--- src/rtl/rf_pkg.sv ---
`default_nettype none
// ============================================================================
//  Module   : rf_pkg
//  Purpose  : Shared helpers for the register file: packed-port lane offsets
//             and elaboration-time legality checks for DEPTH and NRD.
//  Revision : 1.0 - initial release
// ============================================================================
package rf_pkg;

    // Lowest bit of lane k in a packed bus whose lanes are w bits wide.
    function automatic int unsigned lane_lo(input int unsigned k, input int unsigned w);
        return k * w;
    endfunction

    // DEPTH must be a power of two and at least 2.
    function automatic bit depth_ok(input int unsigned d);
        return (d >= 2) && ((d & (d - 1)) == 0);
    endfunction

    // Between one and four read ports are supported.
    function automatic bit nrd_ok(input int unsigned n);
        return (n >= 1) && (n <= 4);
    endfunction

endpackage
`default_nettype wire

--- src/rtl/regfile_scoreboard.sv ---
`default_nettype none
// ============================================================================
//  Module   : regfile_scoreboard
//  Purpose  : Per-register busy bits plus an incrementally maintained count
//             of busy registers. Reservations set a bit, writes clear it.
//  Revision : 1.0 - initial release
// ============================================================================
module regfile_scoreboard #(
    parameter  int DEPTH    = 16,
    parameter  int ZERO_REG = 0,
    localparam int AW       = $clog2(DEPTH)
) (
    input  logic             clk,
    input  logic             rst,
    input  logic             wen,
    input  logic [AW-1:0]    waddr,
    input  logic             rsv_en,
    input  logic [AW-1:0]    rsv_addr,
    output logic [DEPTH-1:0] busy,
    output logic             rsv_conflict,
    output logic [AW:0]      busy_cnt
);

    localparam logic [AW-1:0] c_zero_addr = '0;
    localparam logic [AW:0]   c_full      = (AW+1)'(DEPTH);
    localparam logic [AW:0]   c_one       = (AW+1)'(1);

    logic [DEPTH-1:0] busy_q, busy_d;
    logic [DEPTH-1:0] set_vec, clr_vec;
    logic [AW:0]      busy_cnt_q, busy_cnt_d;
    logic             same_addr, rsv_r0, inc, dec;

    // Next busy vector and count; a same-address write+reserve leaves the bit set.
    always_comb begin
        rsv_conflict = rsv_en && busy_q[rsv_addr];
        same_addr    = wen && (waddr == rsv_addr);
        rsv_r0       = (ZERO_REG != 0) && (rsv_addr == c_zero_addr);
        set_vec      = '0;
        clr_vec      = '0;
        if (rsv_en && !rsv_r0 && (!busy_q[rsv_addr] || same_addr)) begin
            set_vec[rsv_addr] = 1'b1;
        end
        if (wen) begin
            clr_vec[waddr] = 1'b1;
        end
        busy_d = (busy_q & ~clr_vec) | set_vec;
        inc    = |(set_vec & ~busy_q);
        dec    = |(clr_vec & busy_q & ~set_vec);
        busy_cnt_d = busy_cnt_q;
        if (inc && !dec && (busy_cnt_q != c_full)) begin
            busy_cnt_d = busy_cnt_q + c_one;
        end else if (dec && !inc && (busy_cnt_q != '0)) begin
            busy_cnt_d = busy_cnt_q - c_one;
        end
    end

    // Scoreboard state register.
    always_ff @(posedge clk) begin
        if (rst) begin
            busy_q     <= '0;
            busy_cnt_q <= '0;
        end else begin
            busy_q     <= busy_d;
            busy_cnt_q <= busy_cnt_d;
        end
    end

    assign busy     = busy_q;
    assign busy_cnt = busy_cnt_q;

endmodule
`default_nettype wire

--- src/rtl/regfile_sb.sv ---
`default_nettype none
// ============================================================================
//  Module   : regfile_sb
//  Purpose  : Multi-read-port register file with optional write bypass,
//             optional registered reads, optional hard-wired zero R0, and a
//             busy scoreboard for pending results.
//  Revision : 1.0 - initial release
// ============================================================================
module regfile_sb
    import rf_pkg::*;
#(
    parameter  int DATA_W   = 32,
    parameter  int DEPTH    = 16,
    parameter  int NRD      = 2,
    parameter  int SYNC_RD  = 0,
    parameter  int BYPASS   = 1,
    parameter  int ZERO_REG = 0,
    localparam int AW       = $clog2(DEPTH)
) (
    input  logic                  clk,
    input  logic                  rst,
    input  logic                  wen,
    input  logic [AW-1:0]         waddr,
    input  logic [DATA_W-1:0]     wdata,
    input  logic [NRD*AW-1:0]     raddr,
    output logic [NRD*DATA_W-1:0] rdata,
    output logic [NRD-1:0]        rbusy,
    input  logic                  rsv_en,
    input  logic [AW-1:0]         rsv_addr,
    output logic                  rsv_conflict,
    output logic [AW:0]           busy_cnt
);

    localparam logic [AW-1:0] c_zero_addr = '0;

    // Reject illegal configurations at elaboration.
    if (!depth_ok(DEPTH)) begin : g_bad_depth
        $error("regfile_sb: DEPTH must be a power of 2 and at least 2");
    end
    if (!nrd_ok(NRD)) begin : g_bad_nrd
        $error("regfile_sb: NRD must be in 1..4");
    end

    logic [DATA_W-1:0] mem_q [DEPTH];
    logic [DATA_W-1:0] mem_d [DEPTH];
    logic              wr_ok;
    logic [DEPTH-1:0]  busy;

    // Writes to R0 are dropped when it is hard-wired to zero.
    always_comb begin
        wr_ok = wen && !((ZERO_REG != 0) && (waddr == c_zero_addr));
        mem_d = mem_q;
        if (wr_ok) begin
            mem_d[waddr] = wdata;
        end
    end

    // Register storage.
    always_ff @(posedge clk) begin
        if (rst) begin
            mem_q <= '{default: '0};
        end else begin
            mem_q <= mem_d;
        end
    end

    regfile_scoreboard #(
        .DEPTH    (DEPTH),
        .ZERO_REG (ZERO_REG)
    ) u_scoreboard (
        .clk          (clk),
        .rst          (rst),
        .wen          (wen),
        .waddr        (waddr),
        .rsv_en       (rsv_en),
        .rsv_addr     (rsv_addr),
        .busy         (busy),
        .rsv_conflict (rsv_conflict),
        .busy_cnt     (busy_cnt)
    );

    for (genvar k = 0; k < NRD; k++) begin : g_rd
        logic [AW-1:0]     ra;
        logic              is_r0;
        logic [DATA_W-1:0] rdata_d;
        logic              rbusy_d;

        // Read mux with optional forwarding of this cycle's write data.
        always_comb begin
            ra      = raddr[lane_lo(k, AW) +: AW];
            is_r0   = (ZERO_REG != 0) && (ra == c_zero_addr);
            rdata_d = mem_q[ra];
            if ((BYPASS != 0) && wr_ok && (ra == waddr)) begin
                rdata_d = wdata;
            end
            if (is_r0) begin
                rdata_d = '0;
            end
            rbusy_d = busy[ra] && !is_r0;
        end

        if (SYNC_RD != 0) begin : g_sync
            logic [DATA_W-1:0] rdata_q;
            logic              rbusy_q;

            // One-cycle read pipeline stage.
            always_ff @(posedge clk) begin
                if (rst) begin
                    rdata_q <= '0;
                    rbusy_q <= 1'b0;
                end else begin
                    rdata_q <= rdata_d;
                    rbusy_q <= rbusy_d;
                end
            end

            assign rdata[lane_lo(k, DATA_W) +: DATA_W] = rdata_q;
            assign rbusy[k]                            = rbusy_q;
        end else begin : g_comb
            assign rdata[lane_lo(k, DATA_W) +: DATA_W] = rdata_d;
            assign rbusy[k]                            = rbusy_d;
        end
    end

endmodule
`default_nettype wire

--- config.mk ---
export PLATFORM = ihp-sg13g2
export DESIGN_NAME = regfile_sb
export DESIGN_NICKNAME = d
export VERILOG_FILES = /design/src/rtl/rf_pkg.sv /design/src/rtl/regfile_scoreboard.sv /design/src/rtl/regfile_sb.sv
export SDC_FILE = /design/constraint.sdc
export NUM_CORES = 1
export LEC_CHECK = 0
export ABC_AREA = 1
export BUFFER_PORTS_ARGS = -buffer_cell sg13g2_buf_1
export CORE_AREA = 18 18 435 438
export DETAILED_ROUTE_END_ITERATION = 10
export DIE_AREA = 0 0 453 456
export PLACE_DENSITY_LB_ADDON = 0.1
export SYNTH_ARGS = -nofsm -noshare
export SYNTH_HDL_FRONTEND = slang
export SYNTH_HIERARCHICAL = 1
export SYNTH_SLANG_ARGS = --single-unit
export TNS_END_PERCENT = 20
--- constraint.sdc ---
create_clock -name clk -period 5.7 [get_ports clk]
set_input_delay 0.57 -clock clk [delete_from_list [all_inputs] [get_ports clk]]
set_output_delay 0.57 -clock clk [all_outputs]
set_load 0.01 [all_outputs]
--- ihp-sg13g2_excerpts/config.mk ---
# Some lines of ihp-sg13g2/config.mk
# A value set with ?= is a default, which the design's own settings replace.
export DONT_USE_CELLS += \
sg13g2_lgcp_1 \
sg13g2_sighold \
sg13g2_slgcp_1 \
sg13g2_dfrbp_2
export MIN_ROUTING_LAYER    ?= Metal2
export MAX_ROUTING_LAYER    ?= Metal5
--- ihp-sg13g2_excerpts/tech.lef ---
# Some lines of ihp-sg13g2/lef/sg13g2_tech.lef
LAYER Metal1
  TYPE ROUTING ;
  DIRECTION HORIZONTAL ;
  PITCH 0.42 ;
  WIDTH 0.16 ;
END Metal1
LAYER Metal2
  TYPE ROUTING ;
  DIRECTION VERTICAL ;
  PITCH 0.48 ;
  WIDTH 0.20 ;
END Metal2
LAYER Metal3
  TYPE ROUTING ;
  DIRECTION HORIZONTAL ;
  PITCH 0.42 ;
  WIDTH 0.20 ;
END Metal3
LAYER Metal4
  TYPE ROUTING ;
  DIRECTION VERTICAL ;
  PITCH 0.48 ;
  WIDTH 0.20 ;
END Metal4
LAYER Metal5
  TYPE ROUTING ;
  DIRECTION HORIZONTAL ;
  PITCH 0.42 ;
  WIDTH 0.20 ;
END Metal5
# Some lines of ihp-sg13g2/lef/sg13g2_stdcell.lef
SITE CoreSite
  CLASS CORE ;
  SIZE 0.48 BY 3.78 ;
END CoreSite
--- ihp-sg13g2_excerpts/setRC.tcl ---
# Some lines of ihp-sg13g2/setRC.tcl
# kohm/um and pF/um, for estimates until the routed wires are extracted.
set_layer_rc -layer Metal2 -resistance 2.53519E-03 -capacitance 1.69121E-04
set_layer_rc -layer Metal3 -resistance 1.54329E-03 -capacitance 1.82832E-04
set_layer_rc -layer Metal4 -resistance 6.31424E-04 -capacitance 1.66454E-04
set_layer_rc -layer Metal5 -resistance 6.84051E-04 -capacitance 8.57431E-05
set_wire_rc -signal -resistance 2.07259E-03 -capacitance 1.73072E-04
set_wire_rc -clock -resistance 2.48603E-03 -capacitance 1.44812E-04
--- ihp-sg13g2_excerpts/cells.lib ---
/* Parts of the Liberty data used for synthesis and timing (excerpt, values as in the source).
   Cells: for some kinds of gate, the type with the most total area after synthesis of run 1. Some
   cells of the worst setup path after layout of run 1 are included. Some of that path's arcs have
   their delay table, in full. Everything else is left out. */
/* ihp-sg13g2/lib/sg13g2_stdcell_typ_1p20V_25C.lib */
library (sg13g2_stdcell_typ_1p20V_25C) {
  delay_model : table_lookup;
  capacitive_load_unit (1,pf);
  leakage_power_unit : "1pW";
  time_unit : "1ns";
  voltage_unit : "1V";
  nom_temperature : 25;
  nom_voltage : 1.2;
  operating_conditions (sg13g2_stdcell_typ_1p20V_25C) {
    process : 1;
    temperature : 25;
    voltage : 1.2;
  }
  lu_table_template (TIMING_DELAY_7x7ds1) {
    variable_1 : input_net_transition;
    variable_2 : total_output_net_capacitance;
  }
  cell (sg13g2_a21oi_1) {
    area : 9.072;
    cell_leakage_power : 114.477;
    pin (Y) {
      direction : "output";
      function : "!((A1*A2)+B1)";
      max_capacitance : 0.3;
    }
    pin (A1) {
      direction : "input";
      capacitance : 0.00301392;
    }
    pin (A2) {
      direction : "input";
      capacitance : 0.00304949;
    }
    pin (B1) {
      direction : "input";
      capacitance : 0.00287829;
    }
  }
  cell (sg13g2_buf_1) {
    area : 7.2576;
    pin (X) {
      direction : "output";
      function : "A";
      max_capacitance : 0.3;
      timing () {
        related_pin : "A";
        timing_sense : positive_unate;
        timing_type : combinational;
        cell_rise (TIMING_DELAY_7x7ds1) {
          index_1 ("0.0186, 0.0966, 0.174, 0.3294, 0.6408, 1.263, 2.5074");
          index_2 ("0.001, 0.0234, 0.039, 0.0648, 0.108, 0.18, 0.3");
          values ( \
            "0.0497009, 0.115315, 0.158891, 0.230819, 0.350969, 0.551218, 0.884669", \
            "0.0829743, 0.149228, 0.192875, 0.26469, 0.385024, 0.585176, 0.91895", \
            "0.103788, 0.170779, 0.214343, 0.286279, 0.406452, 0.606907, 0.940268", \
            "0.132908, 0.202704, 0.246186, 0.317797, 0.437829, 0.63809, 0.971759", \
            "0.172056, 0.249008, 0.292117, 0.363637, 0.483223, 0.683356, 1.01661", \
            "0.224761, 0.315172, 0.358203, 0.429152, 0.5489, 0.747993, 1.08054", \
            "0.295565, 0.406667, 0.45348, 0.525325, 0.64542, 0.845755, 1.1786" \
          );
        }
      }
    }
    pin (A) {
      direction : "input";
      capacitance : 0.00226339;
    }
  }
  cell (sg13g2_dfrbpq_1) {
    area : 48.9888;
    cell_leakage_power : 510.516;
    pin (Q) {
      direction : "output";
      function : "IQ";
      max_capacitance : 0.3;
    }
    pin (CLK) {
      direction : "input";
      capacitance : 0.00276968;
    }
    pin (D) {
      direction : "input";
      capacitance : 0.00141962;
    }
    pin (RESET_B) {
      direction : "input";
      capacitance : 0.00508666;
    }
    ff (IQ,IQN) {
      clear : "RESET_B'";
      clocked_on : "CLK";
      next_state : "D";
    }
  }
  cell (sg13g2_nand2_1) {
    area : 7.2576;
    cell_leakage_power : 81.2456;
    pin (Y) {
      direction : "output";
      function : "!(A*B)";
      max_capacitance : 0.3;
    }
    pin (A) {
      direction : "input";
      capacitance : 0.00288593;
    }
    pin (B) {
      direction : "input";
      capacitance : 0.00297812;
    }
  }
  cell (sg13g2_nand3_1) {
    area : 9.072;
    pin (Y) {
      direction : "output";
      function : "!(A*B*C)";
      max_capacitance : 0.3;
      timing () {
        related_pin : "B";
        timing_sense : negative_unate;
        timing_type : combinational;
        cell_fall (TIMING_DELAY_7x7ds1) {
          index_1 ("0.0186, 0.0966, 0.174, 0.3294, 0.6408, 1.263, 2.5074");
          index_2 ("0.001, 0.0234, 0.039, 0.0648, 0.108, 0.18, 0.3");
          values ( \
            "0.0533148, 0.188643, 0.281644, 0.435409, 0.692412, 1.12095, 1.83511", \
            "0.0793009, 0.223065, 0.316535, 0.470481, 0.727995, 1.15692, 1.87092", \
            "0.0964369, 0.254611, 0.349713, 0.504202, 0.761771, 1.19054, 1.9057", \
            "0.119542, 0.308527, 0.411013, 0.569884, 0.82877, 1.25777, 1.97299", \
            "0.151558, 0.395689, 0.514605, 0.689952, 0.960926, 1.39386, 2.10871", \
            "0.19783, 0.52577, 0.675432, 0.886294, 1.19177, 1.65365, 2.38264", \
            "0.268195, 0.709684, 0.911292, 1.18024, 1.55747, 2.09096, 2.88425" \
          );
        }
      }
    }
    pin (A) {
      direction : "input";
      capacitance : 0.00287977;
    }
    pin (B) {
      direction : "input";
      capacitance : 0.00300949;
    }
    pin (C) {
      direction : "input";
      capacitance : 0.00297917;
    }
  }
}
# == Word level (Yosys, flattened, before mapping) ==
# Cells that the tools add are included.
# totals
register_bits,533
output_inout_bits,72
# classes
addsub,2
order_cmp,10
n_eq_ne,4
muxes,25
bitwise_logic,11
n_reduce_logical,20
# op_table
op,count
$bwmux W512,1
$bmux W32 S4,2
$mux W32,7
$demux W32 S4,1
$and A16 B16 Y16,4
$not A16 Y16,3
$mux W16,2
$reduce_or A16 Y1,2
$lt A4 B5 Y1 const B,4
$or A16 B16 Y16,1
$ge A5 B5 Y1 const B,3
$not A4 Y5,3
$bmux W1 S4,3
$eq A4 B4 Y1,3
$logic_and A1 B1 Y1,12
$mux W5,2
$demux W1 S4,2
$ge A4 B1 Y1 const B,2
$add A5 B1 Y5 const B,1
$lt A5 B1 Y1 const B,1
$mux W1,5
$ne A5 B5 Y1 const B,1
$reduce_bool A5 Y1,1
$sub A5 B1 Y5 const B,1
3 further kinds,5

# == Depth between registers and ports, before layout ==
# Gate-level depths: netlist of run 1.
# logic_depth
ltp_word,13
ltp_mapped,26
ltp_nobuf,24

# == Cells and area by module ==
# Netlist of run 1, hierarchy kept.
# by_module_without_submodules
mod,instances,cells_per_inst,area_per_inst_um2,seq_area_each_um2
regfile_sb,1,4937,65675.8,25082.3
regfile_scoreboard,1,290,3461.9,1028.8

# == Least setup slack after synthesis of run 1 ==
# OpenSTA, ideal clock, no wires.
# synth_path
kind,input port to flip-flop
start,input port rsv_addr[0]
end,register u_scoreboard.busy_cnt_q[4] (netlist: u_scoreboard/busy_cnt[4])
setup_ns,0.119
arrival_time_ns,2.170
required_time_ns,5.581
slack_ns,3.411
stages,25
n_path_buf,2
cell_sequence,buf_16 -> inv_8 -> nor2_2 -> nand2_1 -> nand2_1 -> nor2_1 -> nor2_1 -> nor2_1 -> nand2_2 -> nand2_2 -> buf_8 -> nand4_1 -> nand2b_2 -> nand2_1 -> nor2_2 -> nand2_2 -> nor3_2 -> a21oi_2 -> nor2_2 -> nor2b_2 -> nand2_2 -> nand2_2 -> nand2_2 -> nand2_2 -> nor2b_2
# synth_via
elab_chain_len,13
elab_cells_between_ends,26
# synth_lines
element,line_no,source
start: declaration,regfile_sb.sv:29,"input logic [AW-1:0] rsv_addr,"
branches (longest 5 deep; another with $lt A4 B5 Y1),n/a,
$mux W16 *,regfile_scoreboard.sv:40,if (rsv_en && !rsv_r0 && (!busy_q[rsv_addr] || same_addr)) begin
$not A16 Y16,regfile_scoreboard.sv:48,dec = |(clr_vec & busy_q & ~set_vec);
$and A16 B16 Y16,regfile_scoreboard.sv:48,
$reduce_or A16 Y1,regfile_scoreboard.sv:48,
$logic_not A1 Y1,regfile_scoreboard.sv:50,if (inc && !dec && (busy_cnt_q != c_full)) begin
$logic_and A1 B1 Y1 (2 in series),regfile_scoreboard.sv:50,
$mux W5 / $reduce_bool A2 Y1 (equally long branches),n/a,
end signal: assignment,regfile_scoreboard.sv:64,busy_cnt_q <= busy_cnt_d;
end: declaration,regfile_scoreboard.sv:30,"logic [AW:0] busy_cnt_q, busy_cnt_d;"
# Every way passes the cells marked *. The select of a mux whose other input is x is not followed.
# A chain may end at the register's enable or synchronous reset.

# == Worst setup path in the final report of run 1 ==
# layout_path
start,input port raddr[4]
end,output port rdata[38]
# layout_via
elab_chain_len,5
elab_cells_between_ends,7
# layout_lines
element,line_no,source
start: declaration,regfile_sb.sv:25,"input logic [NRD*AW-1:0] raddr,"
$not A4 Y5 (not written as such),regfile_sb.sv:92,rdata_d = mem_q[ra];
$bmux W32 S4,regfile_sb.sv:92,
$mux W32 (not written as such) (2 in series),regfile_sb.sv:92,
$mux W32 *,regfile_sb.sv:93,if ((BYPASS != 0) && wr_ok && (ra == waddr)) begin
end: declaration,regfile_sb.sv:26,"output logic [NRD*DATA_W-1:0] rdata,"
# Every way passes the cells marked *; elsewhere a longest branch is shown, timed or not. The select of a mux whose other input is x is not followed.

# == Cells and area after synthesis of run 1, for the excerpt's cell types ==
# synth_cell_usage
cell,count,total_area_um2
dfrbpq_1,533,26111.0
nand2_1,1320,9580.0
nand3_1,793,7194.1
a21oi_1,551,4998.7
buf_1,95,689.5
types not in the excerpt (32),1935,20564.4
total,5227,69137.7

# == Worst setup path after layout of run 1, arc by arc ==
# With extracted wires. A load is pins plus wire; the timer also models wire resistance, so a delay can differ from the table's value at that load.
# layout_path_start
kind,input port to output port
input_arrival_ns,0.5700
# layout_arcs
cell,arc,edges,input_wire_delay_ns,input_transition_ns,fanout,load_cap_pF,arc_delay_ns
buf_1,A->X,rise->rise,0.0000,0.0001,3,0.0267,0.1160
buf_1,A->X,rise->rise,0.0006,0.1146,8,0.0471,0.2194
buf_1,A->X,rise->rise,0.0002,0.1966,7,0.0416,0.2258
buf_1,A->X,rise->rise,0.0011,0.1751,8,0.0613,0.2756
buf_1,A->X,rise->rise,0.0023,0.2541,7,0.0520,0.2659
buf_1,A->X,rise->rise,0.0022,0.2171,8,0.0630,0.2892
buf_1,A->X,rise->rise,0.0016,0.2609,8,0.0469,0.2533
buf_1,A->X,rise->rise,0.0003,0.1964,7,0.0333,0.2027
nor2b_1,B_N->Y,rise->rise,0.0005,0.1421,1,0.0037,0.1338
nand2_1,A->Y,rise->fall,0.0000,0.0530,1,0.0040,0.0540
nand3_1,B->Y,fall->rise,0.0000,0.0403,1,0.0039,0.0460
nand3_1,B->Y,rise->fall,0.0000,0.0622,1,0.0045,0.0899
nand2_1,B->Y,fall->rise,0.0000,0.0925,1,0.0094,0.0809
nand2_1,A->Y,rise->fall,0.0002,0.0617,1,0.0064,0.0680
nand2_1,A->Y,fall->rise,0.0001,0.0632,1,0.0141,0.0794
buf_1,A->X,rise->rise,0.0004,0.0758,1,0.0139,0.1120
# layout_capture
arrival_time_ns,3.0916
required_time_ns,5.1300
slack_ns,2.0384

==> results of run 1 <==
==> layout by cell type (no fill, tap or decap), types with 2 or more instances in the layout <==
cell | Yosys | routed
sg13g2_nand2_2 | 184 | 184
sg13g2_a221oi_1 | 3 | 3
sg13g2_nor2b_2 | 2 | 2
sg13g2_nor2b_1 | 75 | 75
sg13g2_inv_2 | 5 | 5
sg13g2_nor3_2 | 6 | 6
sg13g2_nor3_1 | 3 | 3
sg13g2_nand2b_2 | 2 | 2
sg13g2_nand3b_1 | 2 | 2
sg13g2_inv_4 | 5 | 5
sg13g2_inv_8 | 5 | 5
sg13g2_nand2b_1 | 10 | 10
sg13g2_inv_1 | 545 | 545
sg13g2_tiehi | 2 | 533
sg13g2_nand2_1 | 1320 | 1320
sg13g2_o21ai_1 | 542 | 542
sg13g2_dfrbpq_1 | 533 | 533
sg13g2_xnor2_1 | 6 | 6
sg13g2_nor2_2 | 14 | 14
sg13g2_nor2_1 | 109 | 109
sg13g2_xor2_1 | 2 | 2
sg13g2_nand4_1 | 18 | 18
sg13g2_a21oi_1 | 551 | 551
sg13g2_buf_1 | 95 | 773
sg13g2_buf_16 | 64 | 97
sg13g2_nand3_1 | 793 | 793
sg13g2_a21oi_2 | 2 | 2
==> power groups by stage <==
stage          clock network (mW)  logic (mW)  registers, mW
3_3_place_gp                    0        1.02           5.25
5_1_grt                      3.96        1.15           5.21
2_1_floorplan                   0       0.787           5.24
3_5_place_dp                    0        1.02           5.25
4_1_cts                      3.81        1.02           5.21
6_report                     3.79        1.03           5.21
==> worst max path at each step <==
stage	from	end	slack (ps)	cells after the start
after floorplan	rsv_addr[0]	u_scoreboard/busy_cnt[4]	3410	25
after global placement	raddr[4]	rdata[38]	2100	16
after detailed placement	raddr[4]	rdata[38]	2100	16
after CTS	raddr[4]	rdata[38]	2090	16
after global routing	raddr[4]	rdata[38]	1830	16
final	raddr[4]	rdata[38]	2040	16
==> state kept, by name, summed over array words and instances, names as in the netlist <==
signal / count
u_scoreboard/busy_cnt: 5
u_scoreboard/busy: 16
mem_q: 512
==> per-stage QoR <==
| step | total power [mW] | setup WS (ps) | util |
|---|---|---|---|
| finish | 10.0 | 2040 | 0.429 |
| global route | 10.3 | 1830 | 0.429 |
| CTS | 10.0 | 2090 | 0.429 |
| detailed placement | 6.27 | 2100 | 0.403 |
| global placement | 6.26 | 2100 | 0.403 |
| floorplan | 6.03 | 3410 | - |
==> routing by layer <==
layer	part of all wire	wire [µm]
Metal4	0.041	7950
Metal3	0.47	90400
Metal2	0.49	95300
Metal5	0.0027	521
==> cells by family after synthesis <==
group                     after synthesis
xor gates and xnor gates                8
buffers and inverters                1042
other                                   2
DFF                                   533
and+or+nand+nor                      2543
AOI/OAI and AO/OA                    1099
==> tightest hold or removal path: stages (launching register included) <==
cell             delay, ps
sg13g2_dfrbpq_1        180
sg13g2_inv_1            40
sg13g2_a21oi_1          50
==> cell type report <==
| class | instances | share of cell area |
|---|---|---|
| Clock buffer | 98 | 0.0596 |
| Inverter | 561 | 0.0428 |
| Multi-Input combinational cell | 3650 | 0.418 |
| Sequential cell | 533 | 0.352 |
| Tie cell | 533 | 0.0521 |
| Timing Repair Buffer | 774 | 0.0757 |
==> flow_results.org, run 1 <==
** Timing
- Pins Over Slew Limit :: 0
- Setup repair after global routing left no endpoint under its margin.
- Summed over all failing endpoints, the final setup total negative slack is 0 ps.
- Setup violations remaining at the end of the flow were counted as 0.
- For this run, the top clock speed supported by timing is 273 MHz.
- Worst-margin pin slew :: 496 ps
- Final hold slack :: 297 ps
- Worst slew slack as a fraction of its limit :: 0.802
- Final count of hold timing violations :: 0
- The clock period could shrink to 3660 ps.
- Of the available clock period, the critical path in the final layout requires 0.642.
- The clock arrives with 5.71 ps of skew.
- Pins over their fanout limit :: 1

** Clocking
- Post-CTS timing repair inserted 0 buffers for setup.
- Number of hold buffers added after cts :: 0
- Num CTS Buffers :: 84
- Root Buffer :: sg13g2_buf_16
- The number of gates resized after CTS was 0.
- CTS tree :: built
- After clock tree synthesis, the clock-pin slew on the worst setup and hold paths is 20 ps.
- Clock latency on the worst-skew pair, taken at its later pin, is 350 ps.
- CTS saw 533 sinks.
- The H-tree generated during clock tree synthesis spans 4 levels.
- In this run the deepest clock path goes through 3 buffers.

** Synthesis
- Sorting the synthesized cells by area gives the leading types as sg13g2_dfrbpq_1 (38%), sg13g2_nand2_1 (14%), sg13g2_nand3_1 (10%), sg13g2_a21oi_1 (7.2%), sg13g2_o21ai_1 (7.1%).
- Xor-xnor portion of the synthesized cell area :: 0.00168
- Synthesized area divided by synthesized cell count :: 13.2 µm²
- Sequential area share after synthesis :: 0.378
- Primary flip-flop cell chosen by synthesis mapping :: sg13g2_dfrbpq_1
- Yosys printed 4 warnings.
- Of the total synthesized cell area, the portion taken by AND, OR, NAND and NOR gates is 0.303.
- Main combinational cell family by area after synthesis :: simple AND/OR/NAND/NOR gates
- Synth Instances :: 5227
- After synthesis the cells add up to 0.0691 mm².
- The number of different library cells used by synthesis comes to 37.
- The synthesized design spends more area on one cell type than any other, namely sg13g2_dfrbpq_1.
- The complex-gate fraction of the synthesized area was 0.145.
- The portion of synthesized area spent on multiplexers is 0.
- Number of storage elements in the synthesis netlist :: 533
- Most numerous cell in the Yosys netlist :: sg13g2_nand2_1
- Commonest cells in the netlist :: sg13g2_nand2_1 (1320), sg13g2_nand3_1 (793), sg13g2_a21oi_1 (551)
- Top cell type's share of synthesized area :: 0.378

** Global routing
- For this run, global-route usage on Metal3 was measured as 0.203.
- Entering global routing, the biggest net connects 17 pins.
- Wire length of the first global-routing pass :: 280 mm
- GRT Resource Usage Total :: 0.120
- The number of global-route vias before repair is 35300.
- The layer flagged by global routing as most heavily used is Metal2.
- Initial antenna violation count :: 8
- Grt ovf :: 0
- Metal2 routing resource usage after global routing :: 0.279
- For this run, global-route usage on Metal4 was measured as 0.00232.

** Floorplan
- Die Height :: 456 µm
- Floorplan row count :: 110
- Across the placement rows, the number of tap cells is 0.
- For this configuration, the core starts out at a cell density of 0.399.
- 124 I/O pins were placed.
- Die width :: 453 µm
- Overall die area :: 0.207 mm²
- The core region is 0.173 mm².

** Setup path
- The worst setup path is captured at a primary output.
- Critical Path, Cell by Cell :: buf_1 > buf_1 > buf_1 > buf_1 > buf_1 > buf_1 > buf_1 > buf_1 > nor2b_1 > nand2_1 > nand3_1 > nand3_1 > nand2_1 > nand2_1 > nand2_1 > buf_1
- For flop-to-flop paths, the worst setup slack is 3240 ps.
- STA classifies the critical path startpoint as an input port.
- The number of buffers and inverters on the critical path is 9.
- By instance count, the cell type seen most on the critical path is sg13g2_buf_1.
- The endpoint identified for the worst register-to-register timing path is u_scoreboard/busy_cnt[4].
- Worst Path Max Fanout :: 8
- At the worst endpoint, the required time is 5130 ps.
- Measured in cells, the most critical reg-to-reg path has a length of 21.
- Startpoint of the lowest-slack register-to-register path :: u_scoreboard/busy[2]
- The critical path in this run is classified as in -> out.
- On the critical path, the stage with the largest delay is an instance of sg13g2_buf_1.
- Crit path arrival time :: 3090 ps
- Peak per-stage delay on the critical path :: 290 ps
- Dominant delay contributor by cell family on the critical path :: buffers and inverters

** Place
- Half-perimeter wire length of the detailed placement result :: 153 mm
- The congestion estimate from routability-driven global placement came to 0.535.
- The placed instances occupy a cell area of 0.0699 mm².
- Total placed cells including tap cells :: 6051
- In this run the tool buffered the top-level ports with 123 buffer cells.

** Cells and area
- Footprint of the multi-input gates :: 0.0311 mm²
- After the last flow step, the layout net total stands at 6189.
- In the final layout, flip-flops and latches occupy 0.0261 mm².
- Final design area excluding fillers :: 0.0743 mm²
- Fraction of final layout cells with drive strength greater than 1 :: 0.0530
- Number of antenna repair diodes :: 0
- Excluding fillers, the count of instances in the completed layout stands at 6149.
- # fillers :: 11300
- Layout-stage area growth over the synthesis result :: 7.44%

** Hold path
- In this run the worst hold path is classified as reg -> reg.
- Hold-critical path depth :: 2
- In this run the most critical hold path is launched from mem_q[168].
- Worst min-delay path endpoint :: mem_q[168]

** Status
- The final reports fail on max-fanout violations.
- The run finished, with violations left.

** Drt
- Using the TritonRoute via totals, the vias-per-cell ratio works out to 5.92.
- Wires add up to 194 mm.
- For this run, design rule violations remaining after detail routing come to 0.
- Routed wirelength normalized by instance count :: 31.6 µm
- Remaining antenna violation count :: 0
- For this block, the via count after detailed routing is 36400.
- Starting DRC count in detailed routing :: 2354
- For this run, the detailed router's first-pass iteration total came to 5.

** Power
- Sequential cell fraction of total power :: 0.519
- Of the total power, the clock network draws 0.378.
- Power dissipated by switching net loads :: 2.06 mW
- In this run the static leakage power is 6420 nW.
- Power per standard cell area :: 135 mW/mm²
- VDD sags by at most 6.82 mV.
- Combinational share of power :: 0.103
- The internal portion of the total power is 7.96 mW.
- Of the total power, the share spent switching nets is 0.205.

** Job
- The tool flagged a number of max-cap violations equal to 0.
(Power assumes the default switching activity.)
==> run 2, diff against run 1 <==
Clock period 5.7 ns to 3.8 ns, I/O delays scaled along.
==> flow_results.org, run 2 (synthesis results as in run 1) <==
** Power
- The total chip power is 15.0 mW (was 10.0 mW).
- The worst-case vdd ir drop came to 11.2 mV (was 6.82 mV).
- The leakage power of the design came to 6420 nW (about the same).
- Power per standard cell area :: 202 mW/mm² (was 135 mW/mm²)

** Global routing
- The initial antenna violation count was 6 (was 8).
- The global route total overflow was 0 (unchanged).
- The first-pass GRT wire length is 279 mm (was 280 mm).
- The global routing usage summed across all routing layers came to 0.119 (was 0.120).
- Pin count of the biggest net entering global routing :: 17 (unchanged)
- The number of global-route vias before repair came to 35600 (was 35300).

** Timing
- Worst-margin pin slew :: 496 ps (about the same)
- The number of max-fanout violations in the final report came to 1 (unchanged).
- Fin Clk Skew :: 2.55 ps (was 5.71 ps)
- Total of endpoints with negative setup slack in the final report :: 0 (unchanged)
- Final period demand of the worst path :: 2740 ps
- Final worst path period share :: 0.720
- The setup TNS after final layout is 0 ps (unchanged).
- Final count of hold timing violations :: 0 (unchanged)
- Worst slew slack as a fraction of its limit :: 0.802 (about the same)
- Achievable Freq :: 365 MHz
- RSZ-0062 raised after global routing: no (unchanged).
- The max-slew violation count came to 0 (unchanged).

** Clocking
- The maximum clock path buffer count came to 3 (unchanged).
- The CTS buffer count is 84 (unchanged).
- CTS tree :: built (unchanged)
- H-tree depth reported by CTS :: 4 (unchanged)
- The clock transition at the registers of the reported paths was 30 ps (was 20 ps).
- The number of clock sinks was 533 (unchanged).
- The clock latency on the worst-skew pair came to 350 ps (about the same).
- Root Buffer :: sg13g2_buf_16 (unchanged)
- The post-CTS resize count came to 0 (unchanged).
- The hold buffer count at CTS is 0 (unchanged).
- Post-CTS Setup Inserts :: 0 (unchanged)

** Drt
- The number of search-and-repair iterations in the first detailed-routing pass came to 5 (unchanged).
- Drt total wl :: 193 mm (was 194 mm)
- Remaining antenna violation count :: 0 (unchanged)
- The DRC violation count after routing is 0 (unchanged).
- The DRC violation total after the first TritonRoute iteration came to 2396 (was 2354).
- The via count came to 36600 (was 36400).
- The mean routed wirelength per cell was 31.3 µm (was 31.6 µm).
- The mean number of vias per cell came to 5.93 (was 5.92).

** Cells and area
- The flip-flop count of the largest register, all copies and words added was 512 (unchanged).
- Commonest cells after routing, fill and taps aside: sg13g2_nand2_1 (1320), sg13g2_nand3_1 (793), sg13g2_buf_1 (778) (was sg13g2_nand2_1 (1320), sg13g2_nand3_1 (793), sg13g2_buf_1 (773)).
- Final design area excluding fillers :: 0.0745 mm² (was 0.0743 mm²)
- The fraction of layout cells with a size suffix above 1 is 0.0550 (was 0.0530).
- Most common cell after layout, fill and taps aside :: sg13g2_nand2_1 (unchanged)
- The largest register by flop count is mem_q (unchanged).
- The final-stage net count is 6207 (was 6189).
- Layout-stage area growth over the synthesis result :: 7.68% (was 7.44%)

** Floorplan
- Floorplan row count :: 110 (unchanged)
- The number of placed I/O pins was 124 (unchanged).
- The die outline height is 456 µm (unchanged).
- Core area :: 0.173 mm² (unchanged)
- The number of well-tap cells placed came to 0 (unchanged).
- Die width :: 453 µm (unchanged)
- Overall die area :: 0.207 mm² (unchanged)
- Starting Density :: 0.399 (unchanged)

** Setup path
- The endpoint kind of the worst setup timing path is a primary output (unchanged).
- The maximum fanout count along the critical path came to 8 (unchanged).
- The type of the worst setup path is in -> out (unchanged).
- Crit start category :: input port (unchanged)
- Crit path arrival time :: 2360 ps (was 3090 ps)
- The critical path required time is 3420 ps (was 5130 ps).

** Place
- The global placer's final weighted congestion is 0.532 (was 0.535).
- The detailed-placement wirelength estimate came to 152 mm (was 153 mm).
- Input/output buffers :: 123 (unchanged)
- The post-placement cell area was 0.0700 mm² (was 0.0699 mm²).

** Status
- Status :: finished, violations left (unchanged)
- Failing checks: max-fanout violations (unchanged).

** Job
- The max-cap violation count came to 0 (unchanged).

** Hold path
- The type of the worst min-delay path was in -> reg (was reg -> reg).
-- run 2: final cells by class --
cell class,count,area [µm²]
Sequential cell,533,26100
Antenna cell,1,5.44
Timing Repair Buffer,792,5790
Inverter,561,3180
Clock buffer,98,4420
Multi-Input combinational cell,3650,31100
Tie cell,533,3870
Fill cell,11200,98800
-- run 2: metrics by stage --
step	hold slack, ps	setup WS, ps	util	cells
finish	212	1060	0.430	6168
global route	151	806	0.430	6168
CTS	163	1020	0.430	6167
detailed placement	292	848	0.404	6069
global placement	289	839	0.404	6069
floorplan	276	1700	-	5758
-- run 2: worst paths after layout --
| kind | slack (ps) | cells after the start | endpoint | start |
|---|---|---|---|---|
| setup reg to reg | 1380 | 21 | u_scoreboard/busy_cnt[4] | u_scoreboard/busy[11] |
| hold reg to reg | 300 | 2 | mem_q[208] | mem_q[208] |
| hold / removal | 210 | 2 | u_scoreboard/busy[15] | rst |
| setup / recovery | 1060 | 15 | rdata[60] | raddr[6] |
-- run 2: critical path, stage by stage --
cell	delay, ps
sg13g2_buf_1	310
sg13g2_buf_1	260
sg13g2_buf_1	200
sg13g2_buf_1	140
sg13g2_buf_1	230
sg13g2_buf_1	230
sg13g2_nor2_1	70
sg13g2_nor2b_1	60
sg13g2_nand2_1	50
sg13g2_nand3_1	50
sg13g2_nand3_1	90
sg13g2_nand2_1	80
sg13g2_nand2_1	60
sg13g2_nand2_1	40
sg13g2_buf_1	100
-- run 2: where the power goes --
| part | switching (mW) | internal, mW |
|---|---|---|
| clock network | 1.94 | 3.72 |
| logic | 1.10 | 0.457 |
| registers | 0.0411 | 7.77 |
| total | 3.09 | 11.9 |
-- run 2: layer usage --
metal | GRT usage | wire length (µm) | share of wire | up-vias
Metal4 | 0.00316 | 9190 | 0.048 | 42
Metal5 | 0.000543 | 460 | 0.0024 | -
Metal1 | - | - | - | 18600
Metal3 | 0.203 | 90400 | 0.47 | 1072
Metal2 | 0.274 | 93000 | 0.48 | 16900
==> run 3, diff against run 2 <==
Clock period 3.8 ns to 2.6 ns, I/O delays scaled along.
==> flow_results.org, run 3 (synthesis results as in run 1) <==
** Floorplan
- The area of the die was 0.207 mm² (unchanged).
- Starting Density :: 0.399 (unchanged)
- Top Ports :: 124 (unchanged)
- N_taps :: 0 (unchanged)
- Core area :: 0.173 mm² (unchanged)
- Die Height :: 456 µm (unchanged)
- The number of placement rows was 110 (unchanged).
- Die width :: 453 µm (unchanged)

** Status
- Status: finished, violations left (unchanged).
- Failing checks :: max-fanout violations (unchanged)

** Timing
- Final hold slack :: 161 ps (was 212 ps)
- The setup violation total in the final timing report is 0 (unchanged).
- The number of endpoints with negative hold slack in the final report came to 0 (unchanged).
- Achievable Freq :: 443 MHz
- Of the available clock period, the critical path in the final layout requires 0.867.
- Final TNS setup :: 0 ps (unchanged)
- The slew of the pin with the lowest slew margin came to 512 ps (was 496 ps).
- The post-route clock skew is 8.61 ps (was 2.55 ps).
- The max-slew violation count was 0 (unchanged).
- Worst slew slack as a fraction of its limit :: 0.796 (was 0.802)
- Final period demand of the worst path :: 2260 ps
- The number of max-fanout violations in the final report is 1 (unchanged).
- RSZ-0062 raised after global routing :: no (unchanged)

** Clocking
- The buffers inserted during post-CTS setup optimization was 0 (unchanged).
- The clock root buffer was sg13g2_buf_16 (unchanged).
- H-tree depth reported by CTS :: 4 (unchanged)
- The TritonCTS clock tree was built (unchanged).
- CTS Buffer Depth :: 3 (unchanged)
- The clock latency on the worst-skew pair is 350 ps (about the same).
- Clock-pin slew of the registers on the worst-case setup and hold paths :: 30 ps (about the same)
- The hold buffer count at CTS is 0 (unchanged).
- Number of resized instances in the post-cts repair step :: 0 (unchanged)
- Clock sinks :: 533 (unchanged)
- The CTS buffer count was 84 (unchanged).

** Cells and area
- The commonest non-fill, non-tap cell in the layout was sg13g2_nand2_1 (unchanged).
- Register with the most flip-flops :: mem_q (unchanged)
- The number of filler instances in the final layout was 11200 (about the same).
- Utilization of the core after routing :: 0.435 (was 0.430)
- Layout-stage area growth over the synthesis result :: 8.89% (was 7.68%)
- Number of nets at the end of the flow :: 6268 (was 6207)
- Max FFs per register :: 512 (unchanged)
- Count of non-filler cells in the finished layout :: 6230 (was 6168)
- The storage element area was 0.0261 mm² (unchanged).
- Fraction of final layout cells with drive strength greater than 1 :: 0.0702 (was 0.0550)
- Commonest cells after routing, fill and taps aside :: sg13g2_nand2_1 (1320), sg13g2_nand3_1 (793), sg13g2_buf_1 (741) (was sg13g2_nand2_1 (1320), sg13g2_nand3_1 (793), sg13g2_buf_1 (778))
- Footprint of the multi-input gates :: 0.0311 mm² (unchanged)

** Setup path
- The startpoint type of the worst setup path is an input port (unchanged).
- The peak per-stage delay on the critical path is 290 ps (was 310 ps).
- Worst Path Max Fanout :: 8 (unchanged)
- The slowest stage cell on the critical path is sg13g2_buf_1 (unchanged).
- The buffers plus inverters on the worst setup path was 5 (was 7).
- The type of the worst setup path is in -> out (unchanged).
- The endpoint kind of the worst setup timing path was a primary output (unchanged).
- Startpoint of the lowest-slack register-to-register path :: u_scoreboard/busy[10] (was u_scoreboard/busy[11])
- Beginning of the critical path :: raddr[4] (was raddr[6])
- Dominant delay contributor by cell family on the critical path :: buffers and inverters (unchanged)
- Critical Path, Cell by Cell: buf_1 > buf_4 > buf_1 > buf_1 > nor2b_1 > nand2_1 > nand3_1 > nand3_1 > nand2_1 > nand2_1 > nand2_1 > buf_1 (was buf_1 > buf_1 > buf_1 > buf_1 > buf_1 > buf_1 > nor2_1 > nor2b_1 > nand2_1 > nand3_1 > nand3_1 > nand2_1 > nand2_1 > nand2_1 > buf_1).
- Crit path arrival time :: 2000 ps (was 2360 ps)
- Required time of the critical path :: 2340 ps (was 3420 ps)

** Drt
- Post-route DRC violation count :: 0 (unchanged)
- Remaining antenna violation count :: 0 (unchanged)
- Vias post-DR :: 36800 (was 36600)
- Number of detailed-route iterations in the first pass :: 5 (unchanged)
- Post-DR vias/cell :: 5.91 (was 5.93)
- Drt total wl :: 196 mm (was 193 mm)
- The mean routed wirelength per cell is 31.5 µm (was 31.3 µm).
- The DRC violation total after the first TritonRoute iteration is 2145 (was 2396).

** Hold path
- Launch instance of the worst min-delay path :: rst (unchanged)
- Hold WC Path Type :: in -> reg (unchanged)

** Place
- Half-perimeter wire length of the detailed placement result :: 154 mm (was 152 mm)
- Input/output buffers :: 123 (unchanged)
- The global placer's final weighted congestion came to 0.523 (was 0.532).
- The total placed cells including tap cells is 6130 (was 6069).

** Global routing
- Pin count of the biggest net entering global routing :: 17 (unchanged)
- Number of global-route vias before repair :: 35700 (was 35600)
- The first-pass GRT wire length is 283 mm (was 279 mm).
- GRT Resource Usage Total :: 0.121 (was 0.119)
- Initial antenna violation count :: 5 (was 6)
- Grt ovf :: 0 (unchanged)

** Power
- Sequential cell fraction of total power :: 0.519 (about the same)
- Largest voltage drop on the vdd net :: 9.56 mV (was 11.2 mV)
- Switching part of the total power :: 0.205 (about the same)
- The total chip power was 22.0 mW (was 15.0 mW).
- Power dissipated by switching net loads :: 4.51 mW (was 3.09 mW)
- The cell-internal power came to 17.5 mW (was 11.9 mW).
- The part of the power in combinational logic came to 0.105 (was 0.104).
- The clock network fraction of design power came to 0.376 (was 0.377).
- The leakage power of the design is 6390 nW (was 6420 nW).
- The power per cell area was 292 mW/mm² (was 202 mW/mm²).

** Job
- The max-cap violation count is 0 (unchanged).
[run 3: cell count changes in the layout (fill, tap and decap cells not counted)]
cell	previous run	this run
sg13g2_buf_4	0	19
sg13g2_antennanp	1	2
sg13g2_buf_2	13	85
sg13g2_buf_1	778	741
sg13g2_buf_8	2	9
[run 3: cell type report]
| cell class | count | share of cell area |
|---|---|---|
| Clock buffer | 98 | 0.0588 |
| Sequential cell | 533 | 0.347 |
| Timing Repair Buffer | 853 | 0.0879 |
| Antenna cell | 2 | 0.000145 |
| Inverter | 561 | 0.0423 |
| Tie cell | 533 | 0.0514 |
| Multi-Input combinational cell | 3650 | 0.413 |
[run 3: worst paths after layout]
check / to / depth (start not counted) / slack (ps)
worst max-delay path: rdata[40] / 12 / 340
worst min-delay path: u_scoreboard/busy[6] / 2 / 160
worst max register to register: u_scoreboard/busy_cnt[4] / 22 / 360
worst min register to register: mem_q[200] / 2 / 300
[run 3: metal layers]
metal | track usage | wire (µm)
Metal5 | 0.000345 | 252
Metal4 | 0.00165 | 8650
Metal3 | 0.208 | 92700
Metal2 | 0.279 | 94700
[run 3: per-stage QoR]
step                cell area, µm²  setup WS (ps)
detailed placement           70800           66.9
finish                       75300            345
floorplan                    73000            621
global route                 75300           90.3
global placement             70800           30.6
CTS                          75300            323
[run 3: worst reg2reg max path, stage by stage (launching register included)]
cell and delay [ps]:
sg13g2_dfrbpq_1 260, sg13g2_nand3_1 80, sg13g2_nand2_1 60, sg13g2_nor2_1 70, sg13g2_nor2_1 40, sg13g2_nor2_1 80
sg13g2_nand2_2 80, sg13g2_nand2_2 80, sg13g2_buf_1 150, sg13g2_nand4_1 170, sg13g2_nand2_1 80, sg13g2_o21ai_1 50
sg13g2_nor2_1 130, sg13g2_nand2_2 80, sg13g2_nor3_2 140, sg13g2_a21oi_2 120, sg13g2_nor2_2 80, sg13g2_nor2b_2 130
sg13g2_nand2_2 60, sg13g2_nand2_2 40, sg13g2_nand2_2 50, sg13g2_nand2_2 30, sg13g2_nor2b_2 90
[run 3: power groups by stage]
stage	logic, mW	clock network (mW)	registers, mW
2_1_floorplan	1.72	0	11.5
3_3_place_gp	2.30	0	11.5
3_5_place_dp	2.30	0	11.5
4_1_cts	2.31	8.33	11.4
5_1_grt	2.59	8.64	11.4
6_report	2.32	8.28	11.4
